===== src/rtl/fetch_stage.sv =====
// Instruction fetch: drives an instruction-memory request interface and
// buffers returned words in a 2-entry {PC, instruction} FIFO for decode.
module fetch_stage #(
  parameter logic [31:0] RESET_PC = 32'h0000_0000
) (
  input  logic        Clock,
  input  logic        nReset,
  input  logic        Stall,
  input  logic        Redirect,
  input  logic [31:0] RedirectPC,
  output logic        IMemReq,
  output logic [31:0] IMemAddr,
  input  logic        IMemAck,
  input  logic [31:0] IMemData,
  output logic [31:0] Instruction,
  output logic [31:0] PCOut,
  output logic        InstrValid
);

  typedef enum logic [1:0] {
    IDLE = 2'd0,
    REQ  = 2'd1,
    DROP = 2'd2
  } state_t;

  state_t      state_r, state_nxt_s;
  logic [31:0] pc_r, pc_nxt_s;
  logic [31:0] drop_addr_r, drop_addr_nxt_s;
  logic [31:0] pc0_r, ins0_r, pc1_r, ins1_r;
  logic [1:0]  count_r, count_nxt_s, count_after_pop_s;
  logic        pop_s, push_s;

  // Next-state, fetch PC and FIFO occupancy decisions
  always_comb begin
    state_nxt_s     = state_r;
    pc_nxt_s        = pc_r;
    drop_addr_nxt_s = drop_addr_r;
    push_s          = 1'b0;
    pop_s           = (count_r != 2'd0) && !Stall && !Redirect;
    count_after_pop_s = count_r - {1'b0, pop_s};

    case (state_r)
      IDLE: begin
        if (Redirect) begin
          pc_nxt_s    = RedirectPC;
          state_nxt_s = IDLE;
        end else if (count_after_pop_s != 2'd2) begin
          state_nxt_s = REQ;
        end else begin
          state_nxt_s = IDLE;
        end
      end
      REQ: begin
        if (Redirect) begin
          pc_nxt_s = RedirectPC;
          if (IMemAck) begin
            state_nxt_s = REQ;
          end else begin
            // keep the outstanding address stable while its response is drained
            drop_addr_nxt_s = pc_r;
            state_nxt_s     = DROP;
          end
        end else if (IMemAck) begin
          push_s      = 1'b1;
          pc_nxt_s    = pc_r + 32'd4;
          state_nxt_s = (count_after_pop_s == 2'd1) ? IDLE : REQ;
        end else begin
          state_nxt_s = REQ;
        end
      end
      DROP: begin
        if (Redirect) begin
          pc_nxt_s = RedirectPC;
        end else begin
          pc_nxt_s = pc_r;
        end
        if (IMemAck) begin
          state_nxt_s = REQ;
        end else begin
          state_nxt_s = DROP;
        end
      end
      default: begin
        state_nxt_s = IDLE;
      end
    endcase

    if (Redirect) begin
      count_nxt_s = 2'd0;
    end else begin
      count_nxt_s = count_after_pop_s + {1'b0, push_s};
    end
  end

  // Control state and fetch PC registers
  always_ff @(posedge Clock) begin
    if (!nReset) begin
      state_r     <= IDLE;
      pc_r        <= RESET_PC;
      drop_addr_r <= 32'h0000_0000;
    end else begin
      state_r     <= state_nxt_s;
      pc_r        <= pc_nxt_s;
      drop_addr_r <= drop_addr_nxt_s;
    end
  end

  // FIFO storage: slot 0 is the head presented to decode
  always_ff @(posedge Clock) begin
    if (!nReset) begin
      count_r <= 2'd0;
      pc0_r   <= 32'h0000_0000;
      ins0_r  <= 32'h0000_0000;
      pc1_r   <= 32'h0000_0000;
      ins1_r  <= 32'h0000_0000;
    end else begin
      count_r <= count_nxt_s;
      if (push_s && (count_after_pop_s == 2'd0)) begin
        pc0_r  <= pc_r;
        ins0_r <= IMemData;
      end else if (pop_s) begin
        pc0_r  <= pc1_r;
        ins0_r <= ins1_r;
      end
      if (push_s && (count_after_pop_s == 2'd1)) begin
        pc1_r  <= pc_r;
        ins1_r <= IMemData;
      end
    end
  end

  assign IMemReq     = (state_r != IDLE);
  assign IMemAddr    = (state_r == DROP) ? drop_addr_r : pc_r;
  assign InstrValid  = (count_r != 2'd0);
  assign Instruction = InstrValid ? ins0_r : 32'h0000_0000;
  assign PCOut       = InstrValid ? pc0_r  : 32'h0000_0000;

endmodule


===== config.mk =====
export PLATFORM = asap7
export DESIGN_NAME = fetch_stage
export DESIGN_NICKNAME = d
export VERILOG_FILES = /design/src/rtl/fetch_stage.sv
export SDC_FILE = /design/constraint.sdc
export NUM_CORES = 1
export LEC_CHECK = 0
export BUFFER_PORTS_ARGS = -buffer_cell BUFx2_ASAP7_75t_R
export CAP_MARGIN = 20
export CORE_ASPECT_RATIO = 0.8
export CORE_MARGIN = 2
export CORE_UTILIZATION = 63
export CORNER = TC
export DETAILED_ROUTE_END_ITERATION = 8
export PLACE_DENSITY = 0.88
export RECOVER_POWER = 50
export SETUP_SLACK_MARGIN = 15.0
export SYNTH_ARGS = -nofsm -noshare
export SYNTH_HDL_FRONTEND = slang
export SYNTH_SLANG_ARGS = --single-unit

===== constraint.sdc =====
# times in ps, capacitances in fF
create_clock -name Clock -period 710 [get_ports Clock]
set_input_delay 35.5 -clock Clock [delete_from_list [all_inputs] [get_ports Clock]]
set_output_delay 35.5 -clock Clock [all_outputs]
set_load 5 [all_outputs]

===== asap7_excerpts/config.mk =====
# From asap7/config.mk (excerpt)
# A value set with ?= is a default, which the design's own settings replace.
export DONT_USE_CELLS          = *x1p*_ASAP7* *xp*_ASAP7*
export DONT_USE_CELLS          += SDF* ICG*
export PLACE_DENSITY ?= 0.60
export MIN_ROUTING_LAYER       ?= M2
export MIN_CLK_ROUTING_LAYER   ?= M4
export MAX_ROUTING_LAYER       ?= M7

===== asap7_excerpts/tech.lef =====
# From asap7/lef/asap7_tech_1x_201209.lef (excerpt)
LAYER M2
  TYPE ROUTING ;
  DIRECTION HORIZONTAL ;
  WIDTH 0.018 ;
  PITCH 0.045 0.036 ;
END M2
LAYER M3
  TYPE ROUTING ;
  DIRECTION VERTICAL ;
  PITCH 0.036 ;
  WIDTH 0.018 ;
END M3
LAYER M4
  TYPE ROUTING ;
  DIRECTION HORIZONTAL ;
  PITCH 0.048 ;
  WIDTH 0.024 ;
END M4
LAYER M5
  TYPE ROUTING ;
  DIRECTION VERTICAL ;
  PITCH 0.048 ;
  WIDTH 0.024 ;
END M5
LAYER M6
  TYPE ROUTING ;
  DIRECTION HORIZONTAL ;
  PITCH 0.064 ;
  WIDTH 0.032 ;
END M6
LAYER M7
  TYPE ROUTING ;
  DIRECTION VERTICAL ;
  PITCH 0.064 ;
  WIDTH 0.032 ;
  TYPE ROUTING ;
  DIRECTION VERTICAL ;
END M7
# From asap7/lef/asap7sc7p5t_28_R_1x_220121a.lef (excerpt)
SITE asap7sc7p5t
  CLASS CORE ;
  SIZE 0.054 BY 0.270 ;
END asap7sc7p5t

===== asap7_excerpts/setRC.tcl =====
# From asap7/setRC.tcl (excerpt)
# Resistance in kohm and capacitance in fF, per um of wire. Final timing uses extracted values instead.
set_layer_rc -layer M2 -resistance 4.62311E-02 -capacitance 1.84542E-01
set_layer_rc -layer M3 -resistance 3.63251E-02 -capacitance 1.53955E-01
set_layer_rc -layer M4 -resistance 2.03083E-02 -capacitance 1.89434E-01
set_layer_rc -layer M5 -resistance 1.93005E-02 -capacitance 1.71593E-01
set_layer_rc -layer M6 -resistance 1.18619E-02 -capacitance 1.76146E-01
set_layer_rc -layer M7 -resistance 1.25311E-02 -capacitance 1.47030E-01
set_wire_rc -signal -resistance 3.23151E-02 -capacitance 1.73323E-01
set_wire_rc -clock -resistance 5.13971E-02 -capacitance 1.44549E-01

===== asap7_excerpts/cells.lib =====
/* Parts of the Liberty data used for synthesis and timing (excerpt, values as in the source). It
   holds, for a selection of cell families, the type with the most total area after synthesis. Some
   cells of the worst setup path after layout are included. Some of that path's arcs have their
   delay table, with only the index points near the path's slews and loads. Units and nominal
   conditions, the same in each file, are given once. Other cells, attributes and tables are
   omitted. */
/* asap7/lib/NLDM/asap7sc7p5t_AO_RVT_TT_nldm_211120.lib.gz */
library (asap7sc7p5t_AO_RVT_TT_nldm_211120) {
  delay_model : table_lookup;
  capacitive_load_unit (1,ff);
  leakage_power_unit : "1pW";
  time_unit : "1ps";
  voltage_unit : "1V";
  input_threshold_pct_fall : 50;
  input_threshold_pct_rise : 50;
  nom_temperature : 25;
  nom_voltage : 0.7;
  output_threshold_pct_fall : 50;
  output_threshold_pct_rise : 50;
  slew_lower_threshold_pct_fall : 10;
  slew_lower_threshold_pct_rise : 10;
  slew_upper_threshold_pct_fall : 90;
  slew_upper_threshold_pct_rise : 90;
  operating_conditions (PVT_0P7V_25C) {
    process : 1;
    temperature : 25;
    voltage : 0.7;
  }
  lu_table_template (delay_template_7x7_x1) {
    variable_1 : input_net_transition;
    variable_2 : total_output_net_capacitance;
  }
  cell (AOI21x1_ASAP7_75t_R) {
    area : 0.11664;
    pin (Y) {
      direction : output;
      function : "(!A1 * !B) + (!A2 * !B)";
      timing () {
        related_pin : "A2";
        timing_sense : negative_unate;
        timing_type : combinational;
        cell_fall (delay_template_7x7_x1) {
          index_1 ("40, 80, 160");
          index_2 ("0.72, 1.44");
          values ( \
            "13.8808, 16.7794", \
            "17.7701, 21.5903", \
            "22.5813, 27.8031" \
          );
        }
      }
    }
    pin (A1) {
      direction : input;
      capacitance : 1.11252;
    }
    pin (A2) {
      direction : input;
      capacitance : 0.963289;
    }
    pin (B) {
      direction : input;
      capacitance : 1.13437;
    }
  }
}
/* asap7/lib/NLDM/asap7sc7p5t_INVBUF_RVT_TT_nldm_220122.lib.gz */
library (asap7sc7p5t_INVBUF_RVT_TT_nldm_211120) {
  lu_table_template (delay_template_7x7_x1) {
    variable_1 : input_net_transition;
    variable_2 : total_output_net_capacitance;
  }
  cell (BUFx2_ASAP7_75t_R) {
    area : 0.0729;
    pin (Y) {
      direction : output;
      function : "A";
      timing () {
        related_pin : "A";
        timing_sense : positive_unate;
        timing_type : combinational;
        cell_fall (delay_template_7x7_x1) {
          index_1 ("20, 40");
          index_2 ("1.44, 2.88, 5.76");
          values ( \
            "23.8343, 26.8191, 32.0155", \
            "30.2713, 33.4216, 38.7057" \
          );
        }
      }
    }
    pin (A) {
      direction : input;
      capacitance : 0.534279;
    }
  }
  cell (INVx1_ASAP7_75t_R) {
    area : 0.04374;
    pin (Y) {
      direction : output;
      function : "!A";
      timing () {
        related_pin : "A";
        timing_sense : negative_unate;
        timing_type : combinational;
        cell_fall (delay_template_7x7_x1) {
          index_1 ("80, 160, 320");
          index_2 ("5.76, 11.52, 23.04");
          values ( \
            "47.1425, 68.0362, 105.158", \
            "63.7283, 92.1292, 134.491", \
            "85.3283, 124.678, 182.428" \
          );
        }
      }
    }
    pin (A) {
      direction : input;
      capacitance : 0.619928;
    }
  }
}
/* asap7/lib/NLDM/asap7sc7p5t_OA_RVT_TT_nldm_211120.lib.gz */
library (asap7sc7p5t_OA_RVT_TT_nldm_211120) {
  cell (OA211x2_ASAP7_75t_R) {
    area : 0.11664;
    leakage_power () {
      value : 158.446;
    }
    pin (Y) {
      direction : output;
      function : "(A1 * B * C) + (A2 * B * C)";
    }
    pin (A1) {
      direction : input;
      capacitance : 0.488092;
    }
    pin (A2) {
      direction : input;
      capacitance : 0.516908;
    }
    pin (B) {
      direction : input;
      capacitance : 0.393812;
    }
    pin (C) {
      direction : input;
      capacitance : 0.404454;
    }
  }
}
/* asap7/lib/NLDM/asap7sc7p5t_SEQ_RVT_TT_nldm_220123.lib */
library (asap7sc7p5t_SEQ_RVT_TT_nldm_220123) {
  lu_table_template (delay_template_7x7) {
    variable_1 : input_net_transition;
    variable_2 : total_output_net_capacitance;
  }
  cell (DFFHQNx1_ASAP7_75t_R) {
    area : 0.2916;
    leakage_power () {
      value : 229.737;
    }
    pin (QN) {
      direction : output;
      function : "IQN";
      timing () {
        related_pin : "CLK";
        timing_sense : non_unate;
        timing_type : rising_edge;
        cell_rise (delay_template_7x7) {
          index_1 ("5, 10, 20");
          index_2 ("2.88, 5.76, 11.52");
          values ( \
            "59.6949, 73.0025, 96.6372", \
            "61.4278, 74.7336, 98.3684", \
            "64.6866, 77.9935, 101.628" \
          );
        }
      }
    }
    pin (CLK) {
      direction : input;
      capacitance : 0.474736;
    }
    pin (D) {
      direction : input;
      capacitance : 0.558822;
    }
    ff (IQN,IQNN) {
      clocked_on : "CLK";
      next_state : "!D";
    }
  }
}
/* asap7/lib/NLDM/asap7sc7p5t_SIMPLE_RVT_TT_nldm_211120.lib.gz */
library (asap7sc7p5t_SIMPLE_RVT_TT_nldm_211120) {
  lu_table_template (delay_template_7x7_x1) {
    variable_1 : input_net_transition;
    variable_2 : total_output_net_capacitance;
  }
  cell (NAND2x1_ASAP7_75t_R) {
    area : 0.08748;
    leakage_power () {
      value : 91.2355;
    }
    pin (Y) {
      direction : output;
      function : "(!A) + (!B)";
      timing () {
        related_pin : "A";
        timing_sense : negative_unate;
        timing_type : combinational;
        cell_rise (delay_template_7x7_x1) {
          index_1 ("80, 160");
          index_2 ("11.52, 23.04, 46.08");
          values ( \
            "81.6269, 126.7, 217.199", \
            "110.823, 157.212, 247.532" \
          );
        }
      }
    }
    pin (A) {
      direction : input;
      capacitance : 0.990183;
    }
    pin (B) {
      direction : input;
      capacitance : 0.990331;
    }
  }
}

; ---- Cells and area after synthesis, for the excerpt's cell types
[synth_cells_by_type]
columns = lib_cell, count, area_um2
row1 = DFFHQNx1, 196, 57.154
row2 = OA211x2, 180, 20.995
row3 = NAND2x1, 146, 12.772
row4 = BUFx2, 114, 8.311
row5 = AOI21x1, 43, 5.016
row6 = INVx1, 113, 4.943
row7 = types not in the excerpt (24), 431, 41.728
row8 = total, 1223, 150.918

; ---- Slew, load and delay along the final worst setup path
; With extracted wires. A load is pins plus wire; the timer also models wire resistance, so a delay can differ from the table's value at that load.
[layout_path_start]
path_kind = reg-to-output
launch_clk_at_ps = 86.0
[layout_arcs]
columns = lib_cell, pins, edge_in_out, input_wire_delay_ps, input_slew_ps, load_cap_fF, arc_delay_ps, t_out_ps
row1 = DFFHQNx1, CLK to QN, rise to rise, 0.0, 18.9, 9.51, 92.5, 178.4
row2 = INVx1, A to Y, rise to fall, 0.8, 96.3, 14.38, 81.1, 260.3
row3 = NAND2x1, A to Y, fall to rise, 0.8, 116.7, 15.89, 110.5, 371.6
row4 = BUFx2, A to Y, rise to rise, 1.6, 164.6, 25.16, 89.1, 462.3
row5 = AOI21x1, A2 to Y, rise to fall, 12.1, 129.6, 1.34, 24.8, 499.3
row6 = BUFx2, A to Y, fall to fall, 0.2, 29.8, 5.44, 34.3, 533.8
[layout_capture]
arrival_time_ps = 534.5
t_required_ps = 674.5
slack_ps = 140.0

==> metrics.cfg <==
[placement]
gp_congestion = 0.5638
hpwl_mm = 2.248
portBuffers = 166

[critical_path]
required_ps = 675
cp_max_fo = 21
critPathArrivalTime_ps = 535
r2r_cells = 7
cp-start-kind = register
r2r-start = state_r[0]
end_kind = output port
r2r_end = pc0_r[18]
rrSetupSlack_ps = 200
setup.worst_path.class = reg -> out

[sta]
setup_viol_count_final = 0
slew_headroom_pct = 10.96
worstMarginPinSlew_ps = 284.9
max_freq_mhz = 1754
rsz0062_at_grt = no
period_needed_ps = 570.0
tns_ps = 0
fin_hold_ws_ps = 2.383
fin_skew_ps = 6.990
drv_slew = 0
post-route-period-util_pct = 80.28
hold_viol_final = 0

[global_route]
grt_overflow = 0
grt_pass1_vias = 10470
grt_max_degree = 124
grt.total_usage_pct = 10.64
grt_pass1_wl_mm = 5.397

[cts]
cts-resized-gates = 0
cts.sinks = 196
cts-root-buf = BUFx4
clock_latency_ps = 88
clock_path_buffers = 2
path_clk_slew_ps = 22
cts_tree = done
numCtsBuffers = 17
cts_hold_buf = 62
h-tree-depth = 4
post-cts-setup-buffers = 0

[synthesis]
ys.flop_type = DFFHQNx1
synth-seq-area-share_pct = 37.87
synthCells = 1223
ys_ff_latch = 196
yosysWarnings = 1
synth-async-reset-ratio_pct = 0
postSynthAreaPerCell_sq_um = 0.1234
synthDistinctLibCells = 30
synth_fp_nets = 1292
syn_area_sq_um = 150.9

[run]
maxCapViolCount = 0

[layout]
final_nets = 1436
n_antenna_cell = 0
drive_gt1_share_pct = 47.90
multi_input_area_sq_um = 80.02
syn2layout_area_growth_pct = 12.65
regArea_sq_um = 57.15
fill_cells = 1147
final_core_util_pct = 73.10

[routing]
drtIter0Drc = 459
routed.top_layer = M5
wl_m3_mm = 1.612
routed_wl_mm = 3.428
vias = 11560
post_drt_via_cell_ratio = 7.811
wl_per_cell_um = 2.316
drtAntennaViolNets = 0
drc_errors = 0
first_pass_iters = 5
m4_length_um = 442
route.layer.m2.wl_mm = 1.251

[power_and_ir_drop]
power.leakage_nw = 169.4
p_switching_mw = 0.1996
clock_power_share_pct = 40.6
power.internal_mw = 0.5658
p_comb_share_pct = 12.9
swShare_pct = 26.07
p_seq_share_pct = 46.5
peakVddDrop_mv = 2.070
p_per_area_nw_per_um2 = 4503

[outcome]
status = finished, final reports clean

[worst_hold_path]
hold_end = pc_r[11]
hp-start = RedirectPC[11]
hp-class = in -> reg
holdPathStages = 4

[floorplan]
core_area_sq_um = 232.6
die_x_um = 21.30
fp.dieArea_sq_um = 380.1
die_h_um = 17.84
ioPinCount = 167
rows = 50
initial_core_util_pct = 64.90

==> critical path, cell delays in order, from the launching register on <==
cell and delay, ps:
DFFHQNx1 92, INVx1 81, NAND2x1 111, BUFx2 89
AOI21x1 25, BUFx2 34
==> placed cells by master, fill, tap and decap left out, drive strengths merged, types with 4 or more instances in the layout <==
master	count
OR4	19
NOR2	66
DFFHQN	196
OR5	7
NAND2	146
AND2	78
AOI21	43
BUF	269
AND4	6
OAI21	17
OA21	80
AOI211	4
OR2	43
OR3	23
AO21	24
AO32	5
AND3	39
OA211	180
INV	118
==> cells by family after synthesis <==
family | Yosys count | share of synthesized area (%)
and+or+nand+nor | 432 | 25.63
DFF | 196 | 37.87
AOI/OAI and AO/OA | 362 | 27.28
buffers and inverters | 232 | 9.110
xor gates and xnor gates | 1 | 0.1063
==> how the worst max path moves through the flow <==
stage | startpoint | endpoint | cells past startpoint
2_1_floorplan | pc_r[5] | pc_r[28] | 7
3_3_place_gp | state_r[0] | pc0_r[20] | 7
3_5_place_dp | state_r[0] | pc0_r[18] | 7
4_1_cts | state_r[1] | IMemAddr[3] | 5
5_1_grt | state_r[1] | IMemAddr[3] | 5
6_report | state_r[1] | IMemAddr[2] | 5
==> registers in the layout (all words and copies together), names as in the netlist <==
signal / count
ins1_r: 32
pc_r: 32
ins0_r: 32
pc1_r: 32
count_r: 2
pc0_r: 32
drop_addr_r: 32
state_r: 2
==> Yosys cell counts, types with 4 or more instances <==
| master | count | area share, % |
|---|---|---|
| AOI211x1 | 4 | 0.46 |
| OR5x1 | 7 | 0.54 |
| BUFx2 | 114 | 5.5 |
| AO21x1 | 24 | 1.4 |
| AND3x1 | 39 | 2.3 |
| AND4x1 | 6 | 0.41 |
| OAI21x1 | 17 | 1.3 |
| OR3x1 | 23 | 1.3 |
| OR2x2 | 43 | 2.5 |
| BUFx3 | 4 | 0.23 |
| AO32x1 | 5 | 0.39 |
| NOR2x1 | 66 | 3.8 |
| NAND2x1 | 146 | 8.5 |
| INVx1 | 113 | 3.3 |
| OR4x1 | 19 | 1.3 |
| OA21x2 | 80 | 5.4 |
| AOI21x1 | 43 | 3.3 |
| OA211x2 | 180 | 14 |
| AND2x2 | 78 | 4.5 |
| DFFHQNx1 | 196 | 38 |
==> power groups by stage <==
stage	Combinational (mW)	Sequential, mW	Clock (mW)
CTS	0.0988	0.357	0.310
global placement	0.0916	0.368	0
floorplan	0.0804	0.362	0
detailed placement	0.0924	0.368	0
finish	0.0989	0.356	0.311
global route	0.103	0.357	0.319
==> through the flow <==
stage,cell area [sq um],cells,power [mW],worst slack [ps]
after floorplan,150.9,1223,0.4423,373.3
after global placement,158.5,1385,0.4597,242.7
after detailed placement,158.5,1385,0.4607,234.0
after CTS,170.0,1479,0.7656,165.4
after global routing,170.0,1480,0.7788,121.9
final,170.0,1480,0.7656,140.0
==> area by class of cell <==
type	count	share of cell area [%]
multi-input combinational	795	47.07
sequential	196	33.62
timing repair buffer	244	10.58
clock buffer	25	3.413
inverter	113	2.907
tap	100	1.715
clock inverter	7	0.6947
==> routing by layer <==
layer / GRT usage [%] / vias to the layer above
M1: - / 4445
M2: 24.83 / 6092
M3: 20.82 / 889
M4: 3.739 / 135
M5: 2.415 / 0
M6: 0 / 0
M7: 0 / -
(Power assumes the default switching activity.)
